This run uses the IHP SG13G2 PDK with a modified .lib file. The gates' delay, capacitance and power values were changed, so the results differ from those of the original IHP SG13G2. The other PDK files (.lef, .gds, wire RC) are unchanged.

[src/rtl/comparator_4bit.sv]
// Registered WIDTH-bit magnitude comparator, unsigned or two's complement,
// with cascade inputs for building wider comparators from several stages.
module comparator_4bit #(
   parameter int unsigned WIDTH = 4
) (
   input  logic             clk,
   input  logic             rst_n,
   input  logic             in_valid,
   input  logic [WIDTH-1:0] A,
   input  logic [WIDTH-1:0] B,
   input  logic             signed_mode,
   input  logic             casc_gt,
   input  logic             casc_lt,
   input  logic             casc_eq,
   output logic             out_valid,
   output logic             AlB,
   output logic             AgB,
   output logic             AeB
);

   logic [WIDTH:0] a_ext;
   logic [WIDTH:0] b_ext;
   logic [WIDTH:0] diff;
   logic           ops_eq;
   logic           mag_lt;
   logic           unused_casc_eq;

   logic valid_d, valid_q;
   logic lt_d, lt_q;
   logic gt_d, gt_q;
   logic eq_d, eq_q;

   // One extra bit keeps the difference exact in both modes.
   assign a_ext = {signed_mode & A[WIDTH-1], A};
   assign b_ext = {signed_mode & B[WIDTH-1], B};
   assign diff  = a_ext - b_ext;
   assign mag_lt = diff[WIDTH];
   assign ops_eq = (A == B);

   // Equality is the fall-through case, so casc_eq carries no information.
   assign unused_casc_eq = casc_eq;

   always_comb begin
      valid_d = in_valid;
      lt_d    = lt_q;
      gt_d    = gt_q;
      eq_d    = eq_q;
      if (in_valid) begin
         lt_d = 1'b0;
         gt_d = 1'b0;
         eq_d = 1'b0;
         unique case (1'b1)
            !ops_eq && mag_lt:  lt_d = 1'b1;
            !ops_eq && !mag_lt: gt_d = 1'b1;
            ops_eq && casc_gt:  gt_d = 1'b1;
            ops_eq && !casc_gt && casc_lt:
               lt_d = 1'b1;
            default:            eq_d = 1'b1;
         endcase
      end
   end

   always_ff @(posedge clk) begin
      if (!rst_n) begin
         valid_q <= 1'b0;
         lt_q    <= 1'b0;
         gt_q    <= 1'b0;
         eq_q    <= 1'b0;
      end else begin
         valid_q <= valid_d;
         lt_q    <= lt_d;
         gt_q    <= gt_d;
         eq_q    <= eq_d;
      end
   end

   assign out_valid = valid_q;
   assign AlB       = lt_q;
   assign AgB       = gt_q;
   assign AeB       = eq_q;

endmodule

[config.mk]
export PLATFORM = ihp-sg13g2
export DESIGN_NAME = comparator_4bit
export DESIGN_NICKNAME = d
export VERILOG_FILES = /design/src/rtl/comparator_4bit.sv
export SDC_FILE = /design/constraint.sdc
export NUM_CORES = 1
export LEC_CHECK = 0
export BUFFER_PORTS_ARGS = -buffer_cell sg13g2_buf_2
export CORE_AREA = 20 20 83 86
export CTS_BUF_LIST = sg13g2_buf_16
export CTS_CLUSTER_DIAMETER = 40
export DETAILED_ROUTE_END_ITERATION = 12
export DIE_AREA = 0 0 103 106
export HOLD_SLACK_MARGIN = 0.06
export LIB_FILES = /design/modified/sg13g2_stdcell_typ_1p20V_25C.lib
export SYNTH_ARGS = -nofsm -noshare
export SYNTH_HDL_FRONTEND = slang
export SYNTH_SLANG_ARGS = --single-unit
export TNS_END_PERCENT = 30
[constraint.sdc]
create_clock -name clk -period 1.35 [get_ports clk]
set_clock_uncertainty 0.2 [all_clocks]
set_input_delay 0.135 -clock clk [delete_from_list [all_inputs] [get_ports clk]]
set_output_delay 0.135 -clock clk [all_outputs]
set_load 0.02 [all_outputs]
[ihp-sg13g2_excerpts/config.mk]
# Excerpt of ihp-sg13g2/config.mk
# The design's config.mk overrides what is set with ?=.
export DONT_USE_CELLS += \
sg13g2_lgcp_1 \
sg13g2_sighold \
sg13g2_slgcp_1 \
sg13g2_dfrbp_2
export IO_PLACER_V ?= Metal2
export IO_PLACER_H ?= Metal3
export CORE_MARGIN ?= 17.5
export PLACE_DENSITY ?= 0.65
export MIN_ROUTING_LAYER    ?= Metal2
export MAX_ROUTING_LAYER    ?= Metal5
[ihp-sg13g2_excerpts/tech.lef]
# Excerpt of ihp-sg13g2/lef/sg13g2_tech.lef
LAYER Metal2
  TYPE ROUTING ;
  DIRECTION VERTICAL ;
  PITCH 0.48 ;
  WIDTH 0.20 ;
END Metal2
LAYER Metal3
  TYPE ROUTING ;
  DIRECTION HORIZONTAL ;
  PITCH 0.42 ;
  WIDTH 0.20 ;
END Metal3
LAYER Metal4
  TYPE ROUTING ;
  DIRECTION VERTICAL ;
  PITCH 0.48 ;
  WIDTH 0.20 ;
END Metal4
LAYER Metal5
  TYPE ROUTING ;
  DIRECTION HORIZONTAL ;
  PITCH 0.42 ;
  WIDTH 0.20 ;
END Metal5
# Excerpt of ihp-sg13g2/lef/sg13g2_stdcell.lef
SITE CoreSite
  CLASS CORE ;
  SIZE 0.48 BY 3.78 ;
END CoreSite
[ihp-sg13g2_excerpts/setRC.tcl]
# Excerpt of ihp-sg13g2/setRC.tcl
# Resistance in kohm and capacitance in pF, per um of wire. Final timing uses extracted values instead.
set_layer_rc -layer Metal2 -resistance 2.53519E-03 -capacitance 1.69121E-04
set_layer_rc -layer Metal3 -resistance 1.54329E-03 -capacitance 1.82832E-04
set_layer_rc -layer Metal4 -resistance 6.31424E-04 -capacitance 1.66454E-04
set_layer_rc -layer Metal5 -resistance 6.84051E-04 -capacitance 8.57431E-05
set_wire_rc -signal -resistance 2.07259E-03 -capacitance 1.73072E-04
set_wire_rc -clock -resistance 2.48603E-03 -capacitance 1.44812E-04
[ihp-sg13g2_excerpts/modified/cells.lib]
/* modified .lib: these are not the original PDK's values */
/* Excerpt of the modified library that the flow read. It holds, for a selection of cell families,
   the type with the most instances after synthesis of the first run. Some cells of the worst setup
   path after layout of the first run are included. Some of that path's arcs have their delay table,
   with only the index points near the path's slews and loads. Where several tables fit an arc's
   edges, the slowest sets its delay; tables that set no delay on this path are left out. Further
   tables are examples, with their first few index points only. Other cells, attributes and tables
   are omitted. */
/* /design/modified/sg13g2_stdcell_typ_1p20V_25C.lib (modified) */
library (sg13g2_stdcell_typ_1p20V_25C) {
  delay_model : table_lookup;
  capacitive_load_unit (1,pf);
  leakage_power_unit : "1pW";
  time_unit : "1ns";
  voltage_unit : "1V";
  nom_voltage : 1.2;
  power_lut_template (POWER_7x7ds1) {
    variable_1 : input_transition_time;
    variable_2 : total_output_net_capacitance;
  }
  lu_table_template (TIMING_DELAY_7x7ds1) {
    variable_1 : input_net_transition;
    variable_2 : total_output_net_capacitance;
  }
  power_lut_template (passive_POWER_7x1ds1) {
    variable_1 : input_transition_time;
  }
  cell (sg13g2_a21oi_1) {
    area : 9.072;
    cell_leakage_power : 188.887;
    pin (Y) {
      direction : "output";
      function : "!((A1*A2)+B1)";
      max_capacitance : 0.3;
      timing () {
        related_pin : "B1";
        timing_sense : negative_unate;
        timing_type : combinational;
        when : "(A1 * !A2)";
        cell_fall (TIMING_DELAY_7x7ds1) {
          index_1 ("0.0186, 0.0966, 0.174");
          index_2 ("0.001, 0.0234");
          values ( \
            "0.0198124, 0.0661743", \
            "0.0392032, 0.107265", \
            "0.0495217, 0.137967" \
          );
        }
      }
      internal_power () {
        related_pin : "B1";
        rise_power (POWER_7x7ds1) {
          index_1 ("0.0186, 0.0966, 0.174");
          index_2 ("0.001, 0.0234, 0.039");
          values ( \
            "0.00213864, 0.00256534, 0.00252598", \
            "0.00208195, 0.00232801, 0.00237381", \
            "0.00222881, 0.00225501, 0.00231175" \
          );
        }
      }
    }
    pin (A1) {
      direction : "input";
      capacitance : 0.00337559;
      rise_capacitance : 0.00334423;
      fall_capacitance : 0.00340695;
    }
    pin (A2) {
      direction : "input";
      capacitance : 0.00341543;
      rise_capacitance : 0.00346732;
      fall_capacitance : 0.00336354;
    }
    pin (B1) {
      direction : "input";
      capacitance : 0.00322368;
      rise_capacitance : 0.00330266;
      fall_capacitance : 0.00314472;
    }
  }
  cell (sg13g2_and2_1) {
    area : 9.072;
    cell_leakage_power : 140.362;
    pin (X) {
      direction : "output";
      function : "(A*B)";
      max_capacitance : 0.3;
      timing () {
        related_pin : "A";
        timing_sense : positive_unate;
        timing_type : combinational;
        cell_rise (TIMING_DELAY_7x7ds1) {
          index_1 ("0.0186, 0.0966, 0.174");
          index_2 ("0.001, 0.0234, 0.039");
          values ( \
            "0.0749162, 0.152643, 0.202027", \
            "0.111291, 0.190117, 0.239415", \
            "0.13516, 0.21492, 0.264474" \
          );
        }
      }
    }
    pin (A) {
      direction : "input";
      capacitance : 0.00221203;
      rise_capacitance : 0.0022136;
      fall_capacitance : 0.00221044;
    }
    pin (B) {
      direction : "input";
      capacitance : 0.00220642;
      rise_capacitance : 0.00225286;
      fall_capacitance : 0.00215998;
    }
  }
  cell (sg13g2_buf_2) {
    area : 9.072;
    pin (X) {
      direction : "output";
      function : "A";
      max_capacitance : 0.6;
      timing () {
        related_pin : "A";
        timing_sense : positive_unate;
        timing_type : combinational;
        cell_fall (TIMING_DELAY_7x7ds1) {
          index_1 ("0.0186, 0.0966, 0.174");
          index_2 ("0.001, 0.0468, 0.078");
          values ( \
            "0.0543325, 0.109086, 0.140358", \
            "0.0866225, 0.142533, 0.173881", \
            "0.107852, 0.165457, 0.196942" \
          );
        }
      }
    }
    pin (A) {
      direction : "input";
      capacitance : 0.0024621;
      rise_capacitance : 0.00250322;
      fall_capacitance : 0.00242099;
    }
  }
  cell (sg13g2_dfrbpq_1) {
    area : 48.9888;
    cell_leakage_power : 1005.72;
    pin (Q) {
      direction : "output";
      function : "IQ";
      max_capacitance : 0.3;
      timing () {
        related_pin : "CLK";
        timing_sense : non_unate;
        timing_type : rising_edge;
        cell_rise (TIMING_DELAY_7x7ds1) {
          index_1 ("0.0186, 0.0966");
          index_2 ("0.001, 0.0234, 0.039");
          values ( \
            "0.173506, 0.245927, 0.294008", \
            "0.21521, 0.288269, 0.336479" \
          );
        }
      }
    }
    pin (CLK) {
      direction : "input";
      capacitance : 0.00227114;
      rise_capacitance : 0.00243487;
      fall_capacitance : 0.00208012;
      internal_power () {
        rise_power (passive_POWER_7x1ds1) {
          index_1 ("0.0186, 0.0966");
          values ( \
            "0.0143608, 0.0138587" \
          );
        }
      }
    }
    pin (D) {
      direction : "input";
      capacitance : 0.00116409;
      rise_capacitance : 0.00115581;
      fall_capacitance : 0.00117237;
    }
    pin (RESET_B) {
      direction : "input";
      capacitance : 0.00417106;
      rise_capacitance : 0.0041792;
      fall_capacitance : 0.00416427;
    }
    ff (IQ,IQN) {
      clear : "RESET_B'";
      clocked_on : "CLK";
      next_state : "D";
    }
  }
  cell (sg13g2_dlygate4sd3_1) {
    area : 16.3296;
    pin (X) {
      direction : "output";
      function : "A";
      max_capacitance : 0.3;
      timing () {
        related_pin : "A";
        timing_sense : positive_unate;
        timing_type : combinational;
        cell_rise (TIMING_DELAY_7x7ds1) {
          index_1 ("0.0186, 0.0966");
          index_2 ("0.001, 0.0234");
          values ( \
            "0.307095, 0.37643", \
            "0.343245, 0.412614" \
          );
        }
        cell_fall (TIMING_DELAY_7x7ds1) {
          index_1 ("0.0186, 0.0966, 0.174");
          index_2 ("0.001, 0.0234, 0.039");
          values ( \
            "0.319448, 0.388976, 0.424108", \
            "0.357847, 0.427354, 0.462026", \
            "0.390014, 0.459577, 0.494767" \
          );
        }
      }
    }
    pin (A) {
      direction : "input";
      capacitance : 0.00141165;
      rise_capacitance : 0.00139417;
      fall_capacitance : 0.00142913;
    }
  }
  cell (sg13g2_inv_1) {
    area : 5.4432;
    cell_leakage_power : 81.2741;
    pin (Y) {
      direction : "output";
      function : "!(A)";
      max_capacitance : 0.3;
      timing () {
        related_pin : "A";
        timing_sense : negative_unate;
        timing_type : combinational;
        cell_rise (TIMING_DELAY_7x7ds1) {
          index_1 ("0.0186, 0.0966");
          index_2 ("0.001, 0.0234");
          values ( \
            "0.0215929, 0.0891417", \
            "0.0418251, 0.133748" \
          );
        }
      }
    }
    pin (A) {
      direction : "input";
      capacitance : 0.00318287;
      rise_capacitance : 0.00324031;
      fall_capacitance : 0.00312544;
    }
  }
  cell (sg13g2_nand2b_1) {
    area : 9.072;
    cell_leakage_power : 167.203;
    pin (Y) {
      direction : "output";
      function : "!(!A_N*B)";
      max_capacitance : 0.3;
      timing () {
        related_pin : "A_N";
        timing_sense : positive_unate;
        timing_type : combinational;
        cell_rise (TIMING_DELAY_7x7ds1) {
          index_1 ("0.0186, 0.0966");
          index_2 ("0.001, 0.0234, 0.039");
          values ( \
            "0.0421928, 0.095226, 0.130478", \
            "0.0692073, 0.122703, 0.158106" \
          );
        }
      }
      internal_power () {
        related_pin : "B";
        rise_power (POWER_7x7ds1) {
          index_1 ("0.0186, 0.0966, 0.174");
          index_2 ("0.001, 0.0234");
          values ( \
            "0.00281117, 0.00302185", \
            "0.00261211, 0.00284036", \
            "0.00279152, 0.00275734" \
          );
        }
      }
    }
    pin (A_N) {
      direction : "input";
      capacitance : 0.00244398;
      rise_capacitance : 0.00247659;
      fall_capacitance : 0.00241136;
    }
    pin (B) {
      direction : "input";
      capacitance : 0.00329765;
      rise_capacitance : 0.00342664;
      fall_capacitance : 0.00316867;
    }
  }
  cell (sg13g2_nor2b_1) {
    area : 9.072;
    cell_leakage_power : 160.217;
    pin (Y) {
      direction : "output";
      function : "!(A+!B_N)";
      max_capacitance : 0.3;
      timing () {
        related_pin : "A";
        timing_sense : negative_unate;
        timing_type : combinational;
        cell_rise (TIMING_DELAY_7x7ds1) {
          index_1 ("0.0186, 0.0966");
          index_2 ("0.001, 0.0234, 0.039");
          values ( \
            "0.0282576, 0.13447, 0.206605", \
            "0.0466033, 0.162688, 0.234914" \
          );
        }
      }
    }
    pin (A) {
      direction : "input";
      capacitance : 0.00330353;
      rise_capacitance : 0.00338704;
      fall_capacitance : 0.00322003;
    }
    pin (B_N) {
      direction : "input";
      capacitance : 0.0025605;
      rise_capacitance : 0.00259463;
      fall_capacitance : 0.00252639;
    }
  }
  cell (sg13g2_o21ai_1) {
    area : 9.072;
    cell_leakage_power : 131.706;
    pin (Y) {
      direction : "output";
      function : "!((A1+A2)*B1)";
      max_capacitance : 0.3;
      timing () {
        related_pin : "A2";
        timing_sense : negative_unate;
        timing_type : combinational;
        cell_rise (TIMING_DELAY_7x7ds1) {
          index_1 ("0.0186, 0.0966");
          index_2 ("0.001, 0.0234");
          values ( \
            "0.0438629, 0.162273", \
            "0.065923, 0.188994" \
          );
        }
      }
    }
    pin (A1) {
      direction : "input";
      capacitance : 0.00310183;
      rise_capacitance : 0.00318705;
      fall_capacitance : 0.00301661;
    }
    pin (A2) {
      direction : "input";
      capacitance : 0.00307335;
      rise_capacitance : 0.00324534;
      fall_capacitance : 0.00290137;
    }
    pin (B1) {
      direction : "input";
      capacitance : 0.00295286;
      rise_capacitance : 0.00303565;
      fall_capacitance : 0.00287007;
    }
  }
  cell (sg13g2_or3_2) {
    area : 14.5152;
    cell_leakage_power : 166.977;
    pin (X) {
      direction : "output";
      function : "(A+B+C)";
      max_capacitance : 0.6;
      timing () {
        related_pin : "A";
        timing_sense : positive_unate;
        timing_type : combinational;
        cell_rise (TIMING_DELAY_7x7ds1) {
          index_1 ("0.0186, 0.0966");
          index_2 ("0.001, 0.0468, 0.078");
          values ( \
            "0.0707453, 0.14072, 0.18245", \
            "0.112333, 0.182979, 0.224589" \
          );
        }
      }
    }
    pin (A) {
      direction : "input";
      capacitance : 0.00196512;
      rise_capacitance : 0.00197142;
      fall_capacitance : 0.00195882;
    }
    pin (B) {
      direction : "input";
      capacitance : 0.00191637;
      rise_capacitance : 0.00194281;
      fall_capacitance : 0.00188993;
    }
    pin (C) {
      direction : "input";
      capacitance : 0.0018215;
      rise_capacitance : 0.0018962;
      fall_capacitance : 0.0017468;
    }
  }
  cell (sg13g2_tiehi) {
    area : 7.2576;
    cell_leakage_power : 103.938;
    pin (L_HI) {
      direction : "output";
      function : "1";
    }
  }
  cell (sg13g2_xnor2_1) {
    area : 14.5152;
    cell_leakage_power : 313.575;
    pin (Y) {
      direction : "output";
      function : "!(A^B)";
      max_capacitance : 0.3;
      timing () {
        related_pin : "A";
        timing_sense : non_unate;
        timing_type : combinational;
        cell_rise (TIMING_DELAY_7x7ds1) {
          index_1 ("0.0186, 0.0966");
          index_2 ("0.001, 0.0234, 0.039");
          values ( \
            "0.0397092, 0.136083, 0.201733", \
            "0.0598146, 0.159566, 0.225482" \
          );
        }
      }
    }
    pin (A) {
      direction : "input";
      capacitance : 0.00517205;
      rise_capacitance : 0.00520258;
      fall_capacitance : 0.00514151;
    }
    pin (B) {
      direction : "input";
      capacitance : 0.00468125;
      rise_capacitance : 0.00470084;
      fall_capacitance : 0.00466165;
    }
  }
}
(results with the modified .lib)
Use of the excerpt's cells after synthesis of the first run
- instances and area (cell type ; number ; area (um^2)):
    nand2b_1 ; 5 ; 45.4
    dfrbpq_1 ; 4 ; 196.0
    a21oi_1 ; 4 ; 36.3
    nor2b_1 ; 4 ; 36.3
    xnor2_1 ; 2 ; 29.0
    o21ai_1 ; 2 ; 18.1
    inv_1 ; 2 ; 10.9
    or3_2 ; 1 ; 14.5
    and2_1 ; 1 ; 9.1
    tiehi ; 1 ; 7.3
    other types (5) ; 9 ; 90.7
    total ; 35 ; 493.5

Worst setup path after layout of the first run, arc by arc
Loads are pin plus wire capacitance. Wire resistance can move a delay away from a plain table lookup.
- path type: input to register
- arrival at the input port: 0.1350 ns
- arc by arc (cell type ; timing arc ; edge in and out ; input wire delay (ns) ; input transition (ns) ; load (pF) ; arc delay (ns)):
    dlygate4sd3_1 ; A -> X ; fall -> fall ; 0.0000 ; 0.0001 ; 0.0046 ; 0.3214
    buf_2 ; A -> X ; fall -> fall ; 0.0000 ; 0.0367 ; 0.0242 ; 0.0894
    o21ai_1 ; A2 -> Y ; fall -> rise ; 0.0004 ; 0.0436 ; 0.0030 ; 0.0618
    dlygate4sd3_1 ; A -> X ; rise -> rise ; 0.0000 ; 0.0519 ; 0.0044 ; 0.3330
    a21oi_1 ; B1 -> Y ; rise -> fall ; 0.0000 ; 0.0351 ; 0.0020 ; 0.0262
- arrival time: 0.9674 ns
- data required time: 1.1186 ns
- path slack: 0.1513 ns

(results with the modified .lib)
==> results of run 1 <==
[area by class of cell]
type | instances | area share, %
clock buffers | 3 | 15.1
inverters | 2 | 1.21
multi-input cells | 28 | 31.0
flip-flops and latches | 4 | 21.7
tie cells | 4 | 3.22
repair buffers | 23 | 27.8
[report_power, final]
group | total, mW | switching (mW) | internal [mW]
clock | 0.311 | 0.0568 | 0.254
sequential | 0.220 | 0.00170 | 0.219
combinational | 0.0587 | 0.0262 | 0.0326
total | 0.591 | 0.0847 | 0.505
[per-layer routing]
layer,vias up,share of wire (%),wire (um),track usage (%)
Metal1,176,-,-,-
Metal2,112,56,724,5.01
Metal3,0,44,559,2.93
Metal4,0,0,0,0
Metal5,-,0,0,0
[timing repair]
action | 4_1_cts | 5_1_grt
resized for setup | 0 | 1
setup buffers | 0 | 0
hold buffers | 6 | 0
endpoints found under the setup margin | 0 | 1
endpoints found under the hold margin | 4 | 0
[flip-flops by register name, summed over array words and instances, names as in the netlist]
register and count:
AlB 1, AgB 1, out_valid 1, AeB 1
[per-stage QoR]
| step | setup WS (ns) | area (um2) | util [%] |
|---|---|---|---|
| 2_1_floorplan | 0.446 | 515 | - |
| 3_3_place_gp | 0.298 | 670 | 17.7 |
| 3_5_place_dp | 0.293 | 670 | 17.7 |
| 4_1_cts | 0.0715 | 904 | 23.9 |
| 5_1_grt | 0.0464 | 902 | 23.9 |
| 6_report | 0.151 | 902 | 23.9 |
[logic make-up (layout without fill, tap and decap cells)]
kind of cell    after synthesis  count (layout)  share of synthesized area (%)
other cells                   1               4                           1.47
flops                         4               4                           39.7
buf+inv                       2              28                           2.21
simple gates                 19              19                           37.5
compound gates                7               7                           13.2
xor+xnor                      2               2                           5.88
[worst min path at each step]
stage | startpoint | to | slack (ns) | cells past startpoint
final | AgB | AgB | 0.11 | 2
after global routing | AgB | AgB | 0.13 | 2
after CTS | AeB | AeB | 0.11 | 2
after detailed placement | rst_n | AlB | 0.09 | 3
after global placement | rst_n | AlB | 0.09 | 3
after floorplan | rst_n | AlB | 0.02 | 2
[cells in the mapped netlist (all sizes together)]
cell	number	area [um2]
nand4	2	21.8
nor2b	4	36.3
inv	2	10.9
o21ai	2	18.1
dfrbpq	4	196
xnor2	2	29.0
nor4	1	21.8
a22oi	1	10.8
tiehi	1	7.26
and2	1	9.07
nor2	2	14.5
a21oi	4	36.3
or3	1	14.5
nand2b	5	45.4
nand2	3	21.8
[critical path: stages]
cell	delay (ns)
sg13g2_dlygate4sd3_1	0.32
sg13g2_buf_2	0.09
sg13g2_o21ai_1	0.06
sg13g2_dlygate4sd3_1	0.33
sg13g2_a21oi_1	0.03
==> metrics list, run 1 <==
- TritonRoute pass-1 iters: 2
- Pin count of the biggest net entering global routing: 7
* Type of destination of the critical path: flop
* Average wire per standard cell: 20.1 um
- After detailed routing, the number of vias per cell comes to 4.50.
* Number of filler instances in the final layout: 277
* Setup repair after global routing missed its margin: false
* Proportion of synthesized chip area in sequential cells: 39.7%
* Wire length of the first global-routing pass: 2.13 mm
- Cells with a size suffix above 1 make up 34.4% of the layout.
- Clock tree synthesis selected as its root buffer the cell sg13g2_buf_16.
- After layout, the minimum clock period comes to 1.20 ns.
* Number of pins exceeding their max-slew limit in the final report: 0
- At the pin with the least slew margin, the transition time is 0.133 ns.
- Beginning of the worst register-to-register path: AlB
- For this design the static power due to leakage is around 330 nW.
- Port buffer count: 17
- The run finished with clean final reports.
- Gr ovfl total: 0
- Synthesized instance count: 35
- STA classifies the critical path startpoint as an input pin.
* Max-fanout violation count: 0
- Across the VDD grid, the largest voltage drop is ~0.00045 V.
* Clock tree from TritonCTS: done
- The critical path is of the in2reg type.
- Boundary Pins: 19
* Number of placed instances with taps included: 55
- Starting Density: a little over an eighth
- Most common cell after layout, fill and taps aside: sg13g2_buf_2
- From synthesis to final layout, the design area changed by 82.7%.
- Die area: 10900 um2
* Area of the multi-input gates: approximately 280 um2
- The number of antenna diodes in the final layout is 0.
- For this floorplan the total number of well-tap instances is 0.
* GRT Total Usage: 1.91%
- Setup Total Neg Slack: 0 ns
- Endpoints failing hold: 0
* Overall routed net length: 1.28 mm
- Total power: 591 uW
- Max Clk Rate: 834 MHz
* Total setup violations reported at the end of the flow: 0
* DP Wirelength: 1.07 mm
- In this run the number of H-tree levels came out at 1.
* Initial antenna violation count: 0
* Starting DRC count in detailed routing: 12
* Vias after detailed routing: ~290
- Count of maximum capacitance violations: 0
- Clock latency on the worst-skew pair: 0.10 ns
- The synthesized netlist occupies a cell area of 494 um2.
- In this run the tightest slew margin relative to its limit is 94.7%.
- After detailed routing, the number of remaining DRC violations is 0.
* Cell depth of the worst flop-to-flop path: 3
- FF/Latch Area: 196 um2
- The die is 106 um tall.
* Worst r2r dst: AlB
* Total number of nets in the final design: 81
* Core ar.: 3770 um2
- The min-delay analysis places its worst path in the category reg2reg.
- The via count of the first global-routing pass was approximately 330.
- Minimum setup slack among reg-to-reg paths: approximately 0.4 ns
- In the layout the commonest cells are sg13g2_buf_2 (17), sg13g2_nand2b_1 (5), sg13g2_dlygate4sd3_1 (5).
- For the worst setup path, the data required time is 1.12 ns.
* Worst Setup SP: in_valid
- Worst hold margin: 0.109 ns
- In this run the power density over the cells is 655 nW/um2.
* Routed Antenna Nets: 0
- Distinct cells, synth: 15
- Clock transition at the registers of the reported paths: 0.01 ns
* Number of rows in the core area: 16
- Along the worst path, the maximum fanout reaches 6.
- Num CTS Buffers: 3
- Of the available clock period, the critical path in the final layout requires 88.8%.
- Synth Register Bits: 4
- Total number of yosys warnings: 1
- Last element of the critical path: AlB
- For this run, the number of standard cells in the final layout without fillers is 64.
* CP arrival: 0.97 ns
* Syn avg cell area: between 10 and 15 um2
- Routability-driven placement finished with a final weighted congestion of 0.528.
- Counting every sink on the clock net gives 4.
* Die X: 103 um
- The clock passes through at most 2 buffers.
Power figures use the tool's default switching activity.
==> run 2, diff against run 1 <==
- GPL_ROUTABILITY_DRIVEN: unset -> 0
- RECOVER_POWER: unset -> 50
(results with the modified .lib)
==> metrics list, run 2 (synthesized netlist as in run 1, its figures left out) <==
* Run status: finished, final reports clean
- Vias per cell: 4.45
- The routed layout has 285 vias.
* Starting DRC count in detailed routing: 12
- Most frequent cells in the layout: sg13g2_buf_2 (13), sg13g2_nand2b_1 (5), sg13g2_dlygate4sd3_1 (5)
- The max-fanout violation count is 0.
- Root buffer selected by CTS: sg13g2_buf_16
* Number of filler instances in the final layout: around 280
- For this design the static power due to leakage is 326 nW.
- The clock period could shrink to 1.20 ns.
* Die area: 10900 um2
* GRT Total Usage: between 1.5 and 2%
- TritonCTS built the clock tree.
- Worst-case clock buffer depth: 2
- Summing all multi-input logic gate instances after layout gives approximately 280 um2.
- The via count of the first global-routing pass was 331.
- Entering global routing, the biggest net connects 7 pins.
- The library cell used most frequently in the layout, excluding fill and tap cells, is sg13g2_buf_2.
* Clock transition at the registers of the reported paths: 0.01 ns
* Routed Antenna Nets: 0
- Share of cells above drive strength 1: 28.1%
- Worst-Margin Slew: 0.133 ns
- Worst hold margin: around 0.11 ns
- Counting stages on the worst path, the most repeated cell is sg13g2_dlygate4sd3_1.
* HP Class: reg2reg
- Average wire per standard cell: 20.0 um
* Port buffer count: 17
* Total power: 589 uW
- Die X: 103 um
- Once detailed placement completed, the half-perimeter wirelength came to 1.07 mm.
- Row generation in the floorplan step produced 16 rows.
- Gr ovfl total: 0
- In the final layout, flip-flops and latches occupy 196 um2.
* Type of destination of the critical path: flop
- The worst-case IR drop observed on VDD is 0.000446 V.
- For this design, the sink count on the clock tree is 4.
* Slew headroom: ~95%
- STA puts the critical path data arrival time at 0.97 ns.
- TritonRoute pass-1 iters: 2
- Once the floorplan was initialized, standard cells occupied 13.1% of the core.
- Once routing completed, OpenROAD measured the worst setup slack at about 0.15 ns.
* Count of maximum capacitance violations: 0
- Setup crit start kind: input pin
- Num CTS Buffers: 3
* Tap Count: 0
- Critical path peak fanout: 6
* Clock latency on the worst-skew pair: around 0.10 ns
- Power spread over the standard cell area amounts to about 660 nW/um2.
* Final worst path period share: between 80% and 90%
- The critical path contains buffers and inverters numbering 3 combined.
- Wire length of the first global-routing pass: 2.13 mm
- During I/O placement, the number of pins put on the boundary was 19.
- The die is 106 um tall.
* Pre-CTS setup slack: 0.293 ns
* Setup repair after global routing missed its margin: false
- Total setup violations reported at the end of the flow: 0
* Cell class contributing the biggest share of worst-path delay: buffers and inverters
- Count of unresolved DRC violations after routing: 0
- Crit path cell chain: dlygate4sd3_1 -> buf_2 -> o21ai_1 -> dlygate4sd3_1 -> a21oi_1
- By startpoint and endpoint, the worst setup path is classified as in2reg.
- Compared with the post-synthesis result, the final layout area differs by 81.2%.
- Worst stage delay on the critical path: 0.33 ns
- Overall routed net length: 1.28 mm
- Endpoints failing hold: 0
- Setup Total Neg Slack: 0 ns
* Total number of nets in the final design: 81
* Max Clk Rate: 834 MHz
* Core ar.: 3770 um2
- CP required: ~1.1 ns
- The initial antenna violation count was 0.
- Count of antenna diodes in the layout: 0
- Number of pins exceeding their max-slew limit in the final report: 0
- In this run the number of H-tree levels came out at 1.
- For this design, the slowest cell found on the critical path is sg13g2_dlygate4sd3_1.
## run 2: cell count changes in the layout (fill, tap and decap cells not counted)
cell and change:
sg13g2_buf_2 -4, sg13g2_buf_1 +4
## run 2: per-stage QoR
| step | cell area (um2) | std cells | util (%) |
|---|---|---|---|
| final | 894 | 64 | 23.7 |
| after global routing | 894 | 64 | 23.7 |
| after CTS | 904 | 64 | 23.9 |
| after detailed placement | 670 | 55 | 17.7 |
| after global placement | 670 | 55 | 17.7 |
| after floorplan | 515 | 38 | - |
## run 2: final cells by class
class | instances | share of cell area [%]
Clock buffer | 3 | 15.2
Timing Repair Buffer | 23 | 27.2
Sequential cell | 4 | 21.9
Tie cell | 4 | 3.25
Multi-Input combinational cell | 28 | 31.2
Inverter | 2 | 1.22
## run 2: worst paths after layout
check             startpoint  end  slack, ns  cells after the start
hold / removal           AgB  AgB       0.11                      2
setup reg to reg         AlB  AlB       0.39                      3
setup / recovery    in_valid  AlB       0.15                      5
hold reg to reg          AgB  AgB       0.11                      2
## run 2: worst reg2reg max path: stages (launching register included)
cell	delay (ns)
sg13g2_dfrbpq_1	0.19
sg13g2_o21ai_1	0.05
sg13g2_dlygate4sd3_1	0.34
sg13g2_a21oi_1	0.05
## run 2: routing by layer
metal,routed length (um),part of all wire [%],track usage (%),vias up
Metal5,0,0,0,-
Metal4,0,0,0,0
Metal3,551,43,2.93,0
Metal2,726,57,5.01,109
Metal1,-,-,-,176
## run 2: power by group
part / internal [mW] / switching, mW
Clock: 0.254 / 0.0566
Sequential: 0.219 / 0.00157
Combinational: 0.0316 / 0.0262
Total: 0.505 / 0.0844
## run 2: timing repair
item | in CTS | in global routing
hold buffers | 6 | 0
setup endpoints to repair | 0 | 1
hold endpoints to repair | 4 | 0
gates resized for setup | 0 | 1
setup buffers | 0 | 0
==> run 3, diff against run 2 <==
- CTS_CLUSTER_DIAMETER: 40 -> 80
- PLACE_DENSITY_LB_ADDON: unset -> 0.25
(results with the modified .lib)
==> metrics list, run 3 (synthesized netlist as in run 1, its figures left out) <==
* HP Class: reg2reg
- Worst hold margin: roughly 0.10 ns
- Area added between synthesis and finish: 81.6%
* DP Wirelength: a little over 1 mm
- Max-fanout violation count: 0
- For the worst-skew pair, the clock arrives at the later sink with an insertion delay of 0.10 ns.
- In this run the vertical extent of the chip is 106 um.
- CP required: 1.12 ns
- Die X: 103 um
* Count of antenna diodes in the layout: 0
- Number of buffers added for setup after CTS: 0
* Count of unresolved DRC violations after routing: 0
- 19 I/O pins were placed.
- Total setup violations reported at the end of the flow: 0
- Max Clk Rate: just under 800 MHz
- For the pin with the worst max-slew slack, the measured transition is 0.126 ns.
* Number of pins exceeding their max-slew limit in the final report: 0
* Critical path peak fanout: 2
- The setup path with the least slack is of type in2reg.
- In this design, the critical path's most frequently occurring cell is sg13g2_dlygate4sd3_1.
- Routed Antenna Nets: 0
* Vias after detailed routing: ~310
- Entering global routing, the biggest net connects 7 pins.
* Overall routed net length: between 1 and 1.5 mm
* Starting Density: 13.1%
* Worst stage delay on the critical path: about 0.35 ns
- Count of maximum capacitance violations: 0
- After detailed routing, the average wire length per cell comes to 19.4 um.
* Die area: about 11000 um2
* Standard cell with the maximum stage delay on the critical path: sg13g2_dlygate4sd3_1
- TritonRoute pass-1 iters: 4
- Buffers inserted during clock tree synthesis total 3.
- Crit path cell chain: dlygate4sd3_1 -> buf_2 -> inv_1 -> nand4_1 -> dlygate4sd3_1 -> a21oi_1
* Total number of nets in the final design: 81
- Of the cells placed in the final design, the portion with a size suffix greater than 1 is 28.1%.
- Setup Total Neg Slack: 0 ns
- Data arrives at the worst endpoint at 1.04 ns.
- STA classifies the critical path endpoint as a flop.
- TritonCTS built the clock tree.
- Peak supply drop: 0.00282 V
- CTS HTree Levels: 1
- At the end of the flow the core is filled with cells to roughly a quarter.
- No sink is reached through more buffers than the 2 on the longest clock path.
* Starting DRC count in detailed routing: 20
- Setup repair after global routing left no endpoint under its margin.
* Final worst path period share: between 90 and 100%
* Number of rows in the core area: 16
* Tap Count: 0
* Most frequent cells in the layout: sg13g2_buf_2 (13), sg13g2_dlygate4sd3_1 (6), sg13g2_nand2b_1 (5)
- CTS placed an instance of sg13g2_buf_16 at the clock tree root.
* Core ar.: 3770 um2
- Worst Path Buf+Inv: 4
- The kind of cell with the highest combined delay along the critical path is buffers and inverters.
- Port buffer count: 17
- Vias in the first global route: 331
- Leaving out fill and tap cells, the most frequent cell in the layout is sg13g2_buf_2.
* Vias per cell: 4.86
* Initial antenna violation count: 0
- Power comes to ~590 uW.
- Endpoints failing hold: 0
* Wire length of the first global-routing pass: 1.82 mm
- Headroom to the max-slew limit came out at 95.0%.
- The clock net in this run drives a total of 4 sinks.
- After layout, the minimum clock period comes to 1.27 ns.
- Gr ovfl total: 0
- Number of filler instances in the final layout: roughly 280
* GRT Total Usage: 1.68%
- Power density over the cells: 658 nW/um2
- Setup crit start kind: input pin
- The flow ran to the end, and the final reports show no timing, DRC or antenna violations.
- Leakage power figure: 324 nW
* Clock transition at the registers of the reported paths: 0.01 ns
==> run 3: through the flow <==
step / setup WS [ns] / cells / cell area [um2]
2_1_floorplan: 0.446 / 38 / 515
4_1_cts: 0.0742 / 64 / 904
5_1_grt: 0.0186 / 64 / 896
3_5_place_dp: 0.287 / 55 / 670
6_report: 0.0789 / 64 / 896
3_3_place_gp: 0.291 / 55 / 670
==> run 3: tightest hold or removal path, cell delays in order, from the launching register on <==
cell             delay (ns)
sg13g2_dfrbpq_1        0.19
sg13g2_nand2b_1        0.03
sg13g2_a21oi_1         0.04
==> run 3: repair_timing <==
item / in CTS / in global routing
hold buffers: 6 / 0
endpoints found under the hold margin: 4 / 0
resized for setup: 0 / 0
==> run 3: layout make-up <==
type                    instances  area [um2]  share of cell area, %
clock buffers                   3         136                   15.2
inverters                       2        10.9                   1.21
multi-input cells              28         279                   31.2
flip-flops and latches          4         196                   21.9
tie cells                       4        29.0                   3.24
repair buffers                 23         245                   27.3
==> run 3: worst paths after layout <==
kind                            startpoint   to  slack (ns)  depth (start not counted)
worst min register to register         AgB  AgB        0.10                          2
worst max register to register         AlB  AlB        0.40                          3
worst max-delay path               casc_lt  AeB        0.08                          6
worst min-delay path                   AgB  AgB        0.10                          2
==> run 3: per-layer routing <==
layer,GRT usage (%),part of all wire (%),vias to the layer above,routed length [um]
Metal1,-,-,175,-
Metal3,3.39,58,0,721
Metal5,0,0,-,0
Metal2,3.26,42,136,522
Metal4,0,0,0,0
==> run 3: power by group <==
group / total (mW) / internal (mW) / switching, mW
logic: 0.0584 / 0.0320 / 0.0264
registers: 0.220 / 0.219 / 0.00142
clock network: 0.311 / 0.254 / 0.0568
